File: src/rtl/spi_bus_arbiter.sv
// spi_bus_arbiter: round-robin sharing of one spi_master between two byte
// clients, with per-client slave select framing and a busy watchdog.
module spi_bus_arbiter #(
    parameter int CS_SETUP = 4,
    parameter int CS_HOLD  = 4,
    parameter int GAP      = 2,
    parameter int TIMEOUT  = 1023
) (
    input  logic       clk,
    input  logic       rst,
    input  logic [1:0] req,
    output logic [1:0] grant,
    input  logic [7:0] tx_data0,
    input  logic [7:0] tx_data1,
    input  logic [1:0] tx_valid,
    input  logic [1:0] tx_last,
    output logic [1:0] tx_ready,
    output logic [7:0] rx_data,
    output logic [1:0] rx_valid,
    output logic [1:0] ss_n,
    output logic       spi_start,
    output logic [7:0] spi_data_in,
    input  logic       spi_busy,
    input  logic       spi_new_data,
    input  logic [7:0] spi_data_out,
    output logic       timeout_err
);
    typedef enum logic [2:0] {
        S_IDLE,
        S_SETUP,
        S_LOAD,
        S_WAIT_BUSY,
        S_WAIT_DONE,
        S_HOLD,
        S_GAP
    } state_t;

    localparam logic [7:0] SETUP_LD = 8'(CS_SETUP - 1);
    localparam logic [7:0] HOLD_LD  = 8'((CS_HOLD > 0) ? CS_HOLD - 1 : 0);
    localparam logic [7:0] GAP_LD   = 8'((GAP > 0) ? GAP - 1 : 0);
    localparam logic [9:0] WD_LIM   = 10'(TIMEOUT - 1);

    state_t     state;
    logic       owner;
    logic       last_owner;
    logic       last_flag;
    logic [7:0] cnt;
    logic [9:0] wd;
    logic       pick;
    logic [1:0] own_bits;
    logic       wd_expired;

    // Contention goes to whoever did not own the bus last.
    assign pick       = (req == 2'b11) ? ~last_owner : req[1];
    assign own_bits   = owner ? 2'b10 : 2'b01;
    assign wd_expired = (wd == WD_LIM);

    always_ff @(posedge clk) begin
        if (rst) begin
            state       <= S_IDLE;
            grant       <= 2'b00;
            tx_ready    <= 2'b00;
            rx_valid    <= 2'b00;
            ss_n        <= 2'b11;
            spi_start   <= 1'b0;
            spi_data_in <= 8'h00;
            rx_data     <= 8'h00;
            timeout_err <= 1'b0;
            owner       <= 1'b0;
            last_owner  <= 1'b1;
            last_flag   <= 1'b0;
            cnt         <= '0;
            wd          <= '0;
        end else begin
            tx_ready  <= 2'b00;
            rx_valid  <= 2'b00;
            spi_start <= 1'b0;
            unique case (state)
                S_IDLE: begin
                    if (req != 2'b00) begin
                        owner <= pick;
                        grant <= pick ? 2'b10 : 2'b01;
                        ss_n  <= pick ? 2'b01 : 2'b10;
                        cnt   <= SETUP_LD;
                        state <= S_SETUP;
                    end
                end
                S_SETUP: begin
                    if (cnt == '0) state <= S_LOAD;
                    else cnt <= cnt - 8'd1;
                end
                S_LOAD: begin
                    if (tx_valid[owner]) begin
                        spi_data_in <= owner ? tx_data1 : tx_data0;
                        tx_ready    <= own_bits;
                        last_flag   <= tx_last[owner];
                        spi_start   <= 1'b1;
                        wd          <= '0;
                        state       <= S_WAIT_BUSY;
                    end
                end
                S_WAIT_BUSY: begin
                    if (spi_busy) begin
                        wd    <= '0;
                        state <= S_WAIT_DONE;
                    end else if (wd_expired) begin
                        timeout_err <= 1'b1;
                        ss_n        <= 2'b11;
                        grant       <= 2'b00;
                        last_owner  <= owner;
                        cnt         <= GAP_LD;
                        state       <= S_GAP;
                    end else begin
                        wd <= wd + 10'd1;
                    end
                end
                S_WAIT_DONE: begin
                    // A byte arriving on the abort cycle is dropped.
                    if (spi_new_data && !(spi_busy && wd_expired)) begin
                        rx_data  <= spi_data_out;
                        rx_valid <= own_bits;
                    end
                    if (!spi_busy) begin
                        if (last_flag) begin
                            cnt   <= HOLD_LD;
                            state <= S_HOLD;
                        end else begin
                            state <= S_LOAD;
                        end
                    end else if (wd_expired) begin
                        timeout_err <= 1'b1;
                        ss_n        <= 2'b11;
                        grant       <= 2'b00;
                        last_owner  <= owner;
                        cnt         <= GAP_LD;
                        state       <= S_GAP;
                    end else begin
                        wd <= wd + 10'd1;
                    end
                end
                S_HOLD: begin
                    if (cnt == '0) begin
                        ss_n       <= 2'b11;
                        grant      <= 2'b00;
                        last_owner <= owner;
                        cnt        <= GAP_LD;
                        state      <= S_GAP;
                    end else begin
                        cnt <= cnt - 8'd1;
                    end
                end
                S_GAP: begin
                    if (cnt == '0) state <= S_IDLE;
                    else cnt <= cnt - 8'd1;
                end
                default: state <= S_IDLE;
            endcase
        end
    end
endmodule

File: config.mk
export PLATFORM = ihp-sg13g2
export DESIGN_NAME = spi_bus_arbiter
export DESIGN_NICKNAME = d
export VERILOG_FILES = /design/src/rtl/spi_bus_arbiter.sv
export SDC_FILE = /design/constraint.sdc
export NUM_CORES = 1
export LEC_CHECK = 0
export BUFFER_PORTS_ARGS = -buffer_cell sg13g2_buf_1
export CORE_MARGIN = 17
export CORE_UTILIZATION = 50
export CTS_BUF_LIST = sg13g2_buf_4 sg13g2_buf_8 sg13g2_buf_16
export DETAILED_ROUTE_END_ITERATION = 12
export GPL_ROUTABILITY_DRIVEN = 0
export PLACE_DENSITY = 0.74
export SETUP_SLACK_MARGIN = 0.02
export SYNTH_ARGS = -nofsm -noshare
export SYNTH_HDL_FRONTEND = slang
export SYNTH_SLANG_ARGS = --single-unit
File: constraint.sdc
create_clock -name clk -period 1.6 [get_ports clk]
set_input_delay 0.32 -clock clk [delete_from_list [all_inputs] [get_ports clk]]
set_output_delay 0.32 -clock clk [all_outputs]
set_load 0.05 [all_outputs]
# --- Word level (Yosys, flattened, before mapping) ---
# Cells that the tools add are included.
totals:
  ram_bits: 0
  output_inout_bits: 26
  ff_bits: 50
  mem_bits_ro: 0
  memories: 0
  latchBits: 0
classes:
  multipliers: 0
  n_div: 0
  n_eq_ne: 17
  mux: 54
  order_cmp: 1
  bitwise_logic: 5
  add_sub_neg: 2
  n_reduce_logical: 24
  shift: 0
op_table:
  columns: ["op", "count"]
  rows:
  - ["2-to-1 mux 8 bit", 8]
  - ["2-to-1 mux 10 bit", 4]
  - ["case mux 8 bit (5 select lines)", 1]
  - ["case mux 10 bit (3 select lines)", 1]
  - ["2-to-1 mux 3 bit", 9]
  - ["2-to-1 mux 2 bit", 13]
  - ["case mux 3 bit (7 select lines)", 1]
  - ["inequality test 2 bit, second input constant", 8]
  - ["case mux 2 bit (4 select lines)", 2]
  - ["AND reduction 5 bit", 3]
  - ["2-to-1 mux 1 bit", 13]
  - ["adder 10 x 1 -> 10 bit, second input constant", 1]
  - ["equality test 10 bit, second input constant", 1]
  - ["equality test 3 bit, second input constant", 3]
  - ["logical NOT 8 bit", 1]
  - ["subtractor 8 x 1 -> 8 bit, second input constant", 1]
  - ["equality test 3 x 2 -> 1 bit, second input constant", 2]
  - ["AND reduction 2 bit", 3]
  - ["AND reduction 3 bit", 2]
  - ["nonzero test 3 bit", 2]
  - ["OR reduction 3 bit", 2]
  - ["inverter 1 bit", 5]
  - ["nonzero test 5 bit", 1]
  - ["AND reduction 4 bit", 1]
  - ["other kinds (12)", 15]

# --- Logic depth before layout (Yosys ltp) ---
# Gate-level depths: netlist (run 1).
logic_depth:
  ltp_word: 6
  depth_mapped: 7
  ltp_nobuf: 5

# --- Worst setup path after synthesis (run 1) ---
# OpenSTA, ideal clock, no wires.
synth_timing:
  path_kind: "input-to-reg"
  startpoint: "input port tx_valid[0]"
  endpoint: "register wd[3]"
  stages: 5
  setup_slack_ns: 0.435
  required_ns: 1.478
  setup_time_ns: 0.122
  arrival_ns: 1.044
  n_path_buf: 0
  path_cell_list: "mux2_1 -> o21ai_1 -> a21oi_1 -> nand3_1 -> mux2_1"
synth_via:
  elab_chain_len: 4
synth_rtl:
  columns: ["element", "line", "text"]
  rows:
  - ["start, declared", "15", "input logic [1:0] tx_valid,"]
  - ["2-to-1 mux 1 bit (not written as such) (2 in a row)", "93", "if (tx_valid[owner]) begin"]
  - ["inequality test 2 bit (no source line)", null, null]
  - ["AND reduction 3 bit (no source line)", null, null]
  - ["end signal, assigned", "114", "wd <= wd + 10'd1;"]
  - ["end signal, assigned", "138", "wd <= wd + 10'd1;"]
  - ["end, declared", "48", "logic [9:0] wd;"]
# No other way between the ends. The select of a mux whose other input is x is not followed.
# A chain may end at the register's enable or synchronous reset.

# --- Worst setup path in the final report (run 1) ---
layout_timing:
  startpoint: "register state[1]"
  endpoint: "register cnt[4]"
layout_via:
  elab_chain_len: 4
  word_cells_on_any_way: 14
layout_rtl:
  columns: ["element", "line", "text"]
  rows:
  - ["start, declared", "43", "state_t state;"]
  - ["start signal, assigned", "60", "state <= S_IDLE;"]
  - ["start signal, assigned", "85", "state <= S_SETUP;"]
  - ["start signal, assigned", "89", "if (cnt == '0) state <= S_LOAD;"]
  - ["equality test 3 x 1 -> 1 bit or equality test 3 bit (tied branches)", "78", "unique case (state)"]
  - ["OR reduction 2 bit (no source line)", null, null]
  - ["nonzero test 5 bit (no source line) or inequality test 2 bit (tied branches)", null, null]
  - ["AND reduction 5 bit (no source line)", null, null]
  - ["end signal, assigned", "90", "else cnt <= cnt - 8'd1;"]
  - ["end signal, assigned", "149", "cnt <= cnt - 8'd1;"]
  - ["end signal, assigned", "154", "else cnt <= cnt - 8'd1;"]
  - ["end, declared", "47", "logic [7:0] cnt;"]
# Several ways; a longest one is shown, not always the timed one.

==> impl_metrics.ini, run 1 <==
[outcome]
status = completed

[yosys]
synth_comb_area_leader = simple AND/OR/NAND/NOR gates
syn-cell-area_sq_um = 5210
ys_top_cells_by_area = dfrbpq_1, mux2_1, nor2_1, a21oi_1, nand2_1
ys_warn_count = 1
synthTopCellsByCount = dfrbpq_1, nor2_1, a21oi_1, nand2_1, inv_1
yosysSeqAreaShare = 0.471
synth_compound_area_frac = 0.133
synth.mux.area_fraction = 0.0662
synth_cells = 334
ys.flop_type = dfrbpq_1
synth.distinct_cells = 32
ys_seq_elements = 50
synth-simple-area-share = 0.264
synth_top_area_frac = 0.471
yosys.area.top_type = dfrbpq_1
synth.most_common_cell = dfrbpq_1
synth-xor-area-share = 0.0139
syn_avg_cell_area_sq_um = 15.6

[worst_setup_path]
worstPathMaxFanout = 7
crit_type = register to register
crit_path_start_kind = register
critical_path_arrival_ns = 1.57
endpoint_kind = register
rrSetupSlack_ns = 0.14
critPathRequiredTime_ns = 1.70

[finish]
final_util = 0.626
n_antenna_cell = 0
area_growth_pct = 19.7
layout.nets = 502
drive_gt1_frac = 0.0318

[global_routing]
antenna_found_initial = 0
grt_pass1_wl_mm = 15.1
grt_max_degree = 9
grt_pass1_vias = 2610
grt-ovfl-total = 0
grt_usage = 0.0719

[clock_network]
clk_path_buf_depth = 2
htree_levels = 3
cts_setup_buffers = 0
ctsRootBufferMaster = buf_4
cts-buffers-inserted = 9
clk_pin_slew_ns = 0.05
postCtsHoldBufs = 0
clk_latency_ns = 0.23
tritoncts = built
post_cts_resized = 0
clock_sinks = 50

[floorplanning]
fp-row-count = 26
dieArea_sq_um = 18500
taps = 0
ios = 60
die_y_microns = 136
fp.dieW_microns = 136
start_util = 0.523
core_area_sq_um = 9950

[timing]
min_period_ns = 1.46
drv_fanout = 0
tns_ns = 0
finClkSkew_ns = 0.00680
layout_setup_ws_ns = 0.137
slew_violations = 0
rsz0062_at_grt = false
setup_viol = 0
finalHoldViolCount = 0
fin_hold_ws_ns = 0.249
max_slew_margin = 0.861
min_period_over_period = 0.914
worst_pin_slew_ns = 0.348
fmax_mhz = 683

[route]
dr.pass1.iters = 4
drt_iter0_drc = 133
wl_per_cell_microns = 20.3
vias_per_cell = 5.49
drc = 0
ant_nets = 0
drt-total-wl_mm = 9.57
vias = 2593

[pwr]
peakVddDrop_uv = 5140
power.total_uw = 3480
powerDensity_nw_per_um2 = 559
p_leak_uw = 0.250

[min_path]
hold_path_class = primary input to register

[placement]
dp_slack_ns = 0.137
io_buffers = 59
detailed_place_hpwl_mm = 7.61

[flow_run]
cap_viol_max_count = 0
## where the power goes
part           internal, uW  switching [uW]  total, uW
logic                   408             620       1030
registers              1880            79.7       1960
clock network           219             274        493
## logic make-up after synthesis
| kind of cell | after synthesis |
|---|---|
| and+or+nand+nor | 155 |
| AOI/OAI and AO/OA | 67 |
| DFF | 50 |
| buffers and inverters | 37 |
| muxes | 19 |
| xor gates and xnor gates | 5 |
| other | 1 |
## routing by layer
layer	track usage	share of wire	wire, microns	vias to the layer above
Metal1	-	-	-	1415
Metal2	0.177	0.50	4830	1127
Metal3	0.117	0.46	4380	51
Metal4	0.000509	0.039	371	0
Metal5	0	0	0	-
## state kept, by name, indices dropped and copies added (netlist names)
name / cells
grant: 2
last_owner: 1
last_flag: 1
owner: 1
ss_n: 2
timeout_err: 1
rx_valid: 2
tx_ready: 2
state: 3
spi_data_in: 8
wd: 10
spi_start: 1
cnt: 8
rx_data: 8
## through the flow
stage,area (sq um),instances
2_1_floorplan,5560,383
3_3_place_gp,6040,453
3_5_place_dp,6040,453
4_1_cts,6200,468
5_1_grt,6230,472
6_report,6230,472
## cell type report
type	instances	area [sq um]
Tie cell	50	363
Clock buffer	9	131
Clock inverter	6	32.7
Fill cell	548	3720
Multi-Input combinational cell	246	2480
Inverter	20	109
Timing Repair Buffer	91	662
Sequential cell	50	2450
## worst max-delay path: stages (launching register included)
cell and delay (ns):
dfrbpq_1 0.26, buf_1 0.17, nor2b_2 0.09, buf_1 0.10, nor2b_1 0.09, a221oi_1 0.26, nor2b_2 0.26, a221oi_1 0.11
## cell usage in the layout, fill, tap and decap left out, drive strengths merged
master,count
a21o,6
dfrbpq,50
nor2b,12
nand4,4
and4,4
o21ai,19
a21oi,28
mux2,19
nand2b,15
nor2,41
nor4,4
nand3,10
and2,7
buf,100
tiehi,50
and3,1
nand3b,6
nand2,26
xnor2,5
or3,2
a221oi,9
a22oi,5
or4,1
or2,7
nor3,15
inv,26
## final timing paths
path,startpoint,endpoint,cells after the start
worst max-delay path,state[1],cnt[4],7
worst min-delay path,spi_data_out[2],rx_data[2],3
worst max register to register,state[1],cnt[4],7
worst min register to register,cnt[7],cnt[7],2
No activity file was read; power rests on OpenSTA's default activity.
==> inputs of run 2 (changes only) <==
Settings changed: CORE_UTILIZATION 50 to 55, PLACE_DENSITY 0.74 to 0.8.
==> impl_metrics.ini, run 2 (synthesized netlist as in run 1, its figures left out) <==
[worst_setup_path]
critPathRequiredTime_ns = 1.71
endpoint_kind = register
critical_path_arrival_ns = 1.50
cp-startpoint = state[1]
worstPathMaxFanout = 7
r2r-start = state[1]
crit_path_start_kind = register
r2r_cells = 6
rr_endpoint = cnt[4]
crit_path_max_incr_delay_ns = 0.28
cpMostUsedCell = a221oi_1
rrSetupSlack_ns = 0.20
cp_slowest_cell = a221oi_1
crit_chain = buf_1, nand2b_1, o21ai_1, a221oi_1, nor2b_2, a221oi_1
crit_type = register to register

[clock_network]
htree_levels = 3
cts_setup_buffers = 0
clk_path_buf_depth = 2
clock_sinks = 50
post_cts_resized = 0
cts-buffers-inserted = 9
clk_latency_ns = 0.24
ctsRootBufferMaster = buf_4
clk_pin_slew_ns = 0.05
tritoncts = built
postCtsHoldBufs = 0

[pwr]
powerDensity_nw_per_um2 = 562
combinationalPowerShare = 0.292
sequentialPowerShare = 0.564
p_leak_uw = 0.208
p_int_uw = 2500
power.total_uw = 3480
power.switching_uw = 975
power_frac_clock = 0.144
peakVddDrop_uv = 8310
swShare = 0.280

[route]
wl_per_cell_microns = 20.6
vias = 2580
drc = 0
drt-total-wl_mm = 9.58
drt_iter0_drc = 195
dr.pass1.iters = 4
ant_nets = 0
vias_per_cell = 5.54

[timing]
layout_setup_ws_ns = 0.202
finalHoldViolCount = 0
worst_pin_slew_ns = 0.312
tns_ns = 0
min_period_ns = 1.40
setup_viol = 0
fmax_mhz = 715
drv_fanout = 0
max_slew_margin = 0.876
finClkSkew_ns = 0.00783
min_period_over_period = 0.874
slew_violations = 0
rsz0062_at_grt = false

[placement]
dp.cells = 451
dp_slack_ns = 0.205
io_buffers = 59
detailed_place_hpwl_mm = 7.60

[finish]
area_growth_pct = 18.9
top_register = wd
layout.nets = 496
mostFrequentLayoutCell = buf_1
largest_reg_flops = 10
drive_gt1_frac = 0.0343
fin_cells = 466
n_antenna_cell = 0
final_cell_mix = buf_1, dfrbpq_1, tiehi

[min_path]
hold_path_class = primary input to register
hold_start = spi_data_out[5]
hold_path_depth = 3
whs_endpoint = rx_data[5]

[global_routing]
grt_pass1_wl_mm = 15.6
grt_usage = 0.0778
grt_pass1_vias = 2626
antenna_found_initial = 0
grt-ovfl-total = 0
grt_max_degree = 9

[floorplanning]
start_util = 0.568
ios = 60
dieArea_sq_um = 17200
die_y_microns = 131
fp-row-count = 25
fp.dieW_microns = 131
taps = 0
core_area_sq_um = 9160

[outcome]
status = completed

[flow_run]
cap_viol_max_count = 0
[run 2: cell count changes in the layout (fill, tap and decap cells not counted)]
| cell | previous run | this run |
|---|---|---|
| buf_1 | 90 | 83 |
| buf_2 | 1 | 2 |
[run 2: power by group through the flow]
stage          logic (uW)  registers, uW  clock network (uW)
3_3_place_gp          988           1980                   0
4_1_cts              1010           1960                 520
2_1_floorplan         689           2080                   0
5_1_grt              1120           1970                 572
3_5_place_dp         1000           1980                   0
6_report             1010           1960                 502
[run 2: per-stage QoR]
| stage | hold WS, ns | instance area [sq um] | utilization |
|---|---|---|---|
| final | 0.250 | 6190 | 0.675 |
| after global routing | 0.237 | 6190 | 0.675 |
| after CTS | 0.239 | 6190 | 0.675 |
| after detailed placement | 0.283 | 6020 | 0.657 |
| after global placement | 0.282 | 6020 | 0.657 |
| after floorplan | 0.258 | 5560 | - |
[run 2: critical path, delay by kind of cell (launching register included)]
| kind | cells | cell delay [ns] |
|---|---|---|
| AO/OA/AOI/OAI | 3 | 0.47 |
| AND/OR/NAND/NOR | 2 | 0.40 |
| flip-flops | 1 | 0.24 |
| buffers and inverters | 1 | 0.16 |
[run 2: how the worst max path moves through the flow]
stage | slack [ns] | endpoint | cells after the start
floorplan | 0.43 | wd[3] | 5
global placement | 0.24 | wd[9] | 7
detailed placement | 0.20 | cnt[4] | 6
CTS | 0.23 | cnt[3] | 6
global route | 0.09 | cnt[5] | 5
finish | 0.20 | cnt[4] | 6
[run 2: cell type report]
| cell class | count | area [sq um] |
|---|---|---|
| fillers | 475 | 2980 |
| multi-input cells | 246 | 2480 |
| flip-flops and latches | 50 | 2450 |
| repair buffers | 85 | 621 |
| tie cells | 50 | 363 |
| clock buffers | 9 | 131 |
| inverters | 20 | 109 |
| clock inverters | 6 | 32.7 |
[run 2: routing by layer]
metal	track usage	routed length, microns	vias to the layer above
Metal3	0.116	4090	54
Metal4	0.000545	222	2
Metal1	-	-	1400
Metal5	0	3	-
Metal2	0.206	5270	1124
==> inputs of run 3 (changes only) <==
Settings changed: CELL_PAD_IN_SITES_DETAIL_PLACEMENT from default to 0, CELL_PAD_IN_SITES_GLOBAL_PLACEMENT from default to 1, CORE_UTILIZATION 55 to 44, PLACE_DENSITY 0.8 to default, PLACE_DENSITY_LB_ADDON from default to 0.1.
==> impl_metrics.ini, run 3 (synthesized netlist as in run 1, its figures left out) <==
[route]
route.metal4.wl_microns = 167
vias = 2581
drt_iter0_drc = 136
wl_metal2_mm = 5.40
vias_per_cell = 5.48
ant_nets = 0
wl_per_cell_microns = 21.1
dr_wl_metal3_mm = 4.38
highest_layer = Metal4
dr.pass1.iters = 4
drc = 0
drt-total-wl_mm = 9.95

[flow_run]
cap_viol_max_count = 0

[floorplanning]
fp.dieW_microns = 143
ios = 60
die_y_microns = 143
dieArea_sq_um = 20400
core_area_sq_um = 11500
fp-row-count = 28
start_util = 0.453
taps = 0

[worst_setup_path]
rr_endpoint = wd[3]
crit_type = register to register
crit_path_start_kind = register
endpoint_kind = register
worstPathMaxFanout = 8
r2r_cells = 6
crit_path_max_incr_delay_ns = 0.26
critPathRequiredTime_ns = 1.72
critical_path_arrival_ns = 1.49
rrSetupSlack_ns = 0.23
cp_slowest_cell = dfrbpq_1
r2r-start = state[1]
cpMostUsedCell = o21ai_1
crit_chain = nor2b_2, o21ai_1, o21ai_1, buf_1, nor2_1, mux2_1

[pwr]
p_leak_uw = 0.345
power.switching_uw = 1010
peakVddDrop_uv = 5990
combinationalPowerShare = 0.308
p_int_uw = 2520
power_frac_clock = 0.142
powerDensity_nw_per_um2 = 567
swShare = 0.287
sequentialPowerShare = 0.551

[timing]
max_slew_margin = 0.861
drv_fanout = 0
worst_pin_slew_ns = 0.348
finClkSkew_ns = 0.00402
slew_violations = 0
finalHoldViolCount = 0
tns_ns = 0
min_period_ns = 1.37
min_period_over_period = 0.858
setup_viol = 0
layout_setup_ws_ns = 0.228
rsz0062_at_grt = false
fmax_mhz = 729

[placement]
detailed_place_hpwl_mm = 7.92
placed_area_sq_um = 6060
io_buffers = 59
dp_slack_ns = 0.118

[min_path]
hold_path_depth = 3
whs_endpoint = rx_data[2]
hold_start = spi_data_out[2]
hold_path_class = primary input to register

[clock_network]
clock_sinks = 50
cts-buffers-inserted = 9
cts_setup_buffers = 0
postCtsHoldBufs = 0
post_cts_resized = 0
htree_levels = 3
clk_latency_ns = 0.24
ctsRootBufferMaster = buf_4
clk_path_buf_depth = 2
tritoncts = built
clk_pin_slew_ns = 0.05

[global_routing]
grt_pass1_vias = 2681
antenna_found_initial = 0
grt_max_degree = 9
grt_usage = 0.0687
grt-ovfl-total = 0
grt_pass1_wl_mm = 16.0

[finish]
mostFrequentLayoutCell = buf_1
final_util = 0.542
layout.nets = 501
n_fill_cell = 683
drive_gt1_frac = 0.0340
top_register = wd
final_cell_mix = buf_1, dfrbpq_1, tiehi
multi_input_comb_area_sq_um = 2480
area_growth_pct = 19.6
seqCellArea_sq_um = 2450
n_antenna_cell = 0
largest_reg_flops = 10
fin_area_sq_um = 6220

[outcome]
status = completed
==> run 3: cell types whose count changed in the layout (fill, tap and decap cells not counted), sizes merged <==
cell,before,now
buf,94,99
==> run 3: layout make-up <==
| class | instances | area share |
|---|---|---|
| multi-input cells | 246 | 0.399 |
| flip-flops and latches | 50 | 0.394 |
| clock buffers | 9 | 0.0210 |
| tie cells | 50 | 0.0583 |
| clock inverters | 6 | 0.00525 |
| inverters | 20 | 0.0175 |
| repair buffers | 90 | 0.106 |
==> run 3: worst max path at each step <==
stage / start / to / slack (ns)
5_1_grt: state[1] / wd[3] / 0.06
6_report: state[1] / wd[3] / 0.23
3_3_place_gp: tx_valid[1] / wd[2] / 0.17
4_1_cts: state[1] / wd[9] / 0.21
3_5_place_dp: tx_valid[0] / wd[9] / 0.12
2_1_floorplan: tx_valid[0] / wd[3] / 0.43
==> run 3: worst max-delay path, delay by kind of cell, from the launching register on <==
kind | cells | cell delay (ns)
DFF | 1 | 0.26
muxes | 1 | 0.11
AOI/OAI and AO/OA | 2 | 0.42
and+or+nand+nor | 2 | 0.27
buffers and inverters | 1 | 0.21
==> run 3: through the flow <==
stage / hold slack [ns] / power [uW] / instances
after global placement: 0.285 / 3040 / 456
final: 0.244 / 3530 / 471
after floorplan: 0.258 / 2770 / 383
after CTS: 0.237 / 3540 / 471
after detailed placement: 0.285 / 3040 / 456
after global routing: 0.228 / 3720 / 471
==> run 3: metal layers <==
| metal | up-vias | global-route usage |
|---|---|---|
| Metal5 | - | 0 |
| Metal4 | 0 | 0 |
| Metal3 | 43 | 0.110 |
| Metal2 | 1129 | 0.171 |
| Metal1 | 1409 | - |
==> run 3: power groups by stage <==
stage | Clock, uW | Combinational (uW) | Sequential (uW)
after floorplan | 0 | 689 | 2080
final | 501 | 1080 | 1940
after global routing | 568 | 1200 | 1950
after global placement | 0 | 1070 | 1970
after CTS | 522 | 1080 | 1940
after detailed placement | 0 | 1080 | 1970
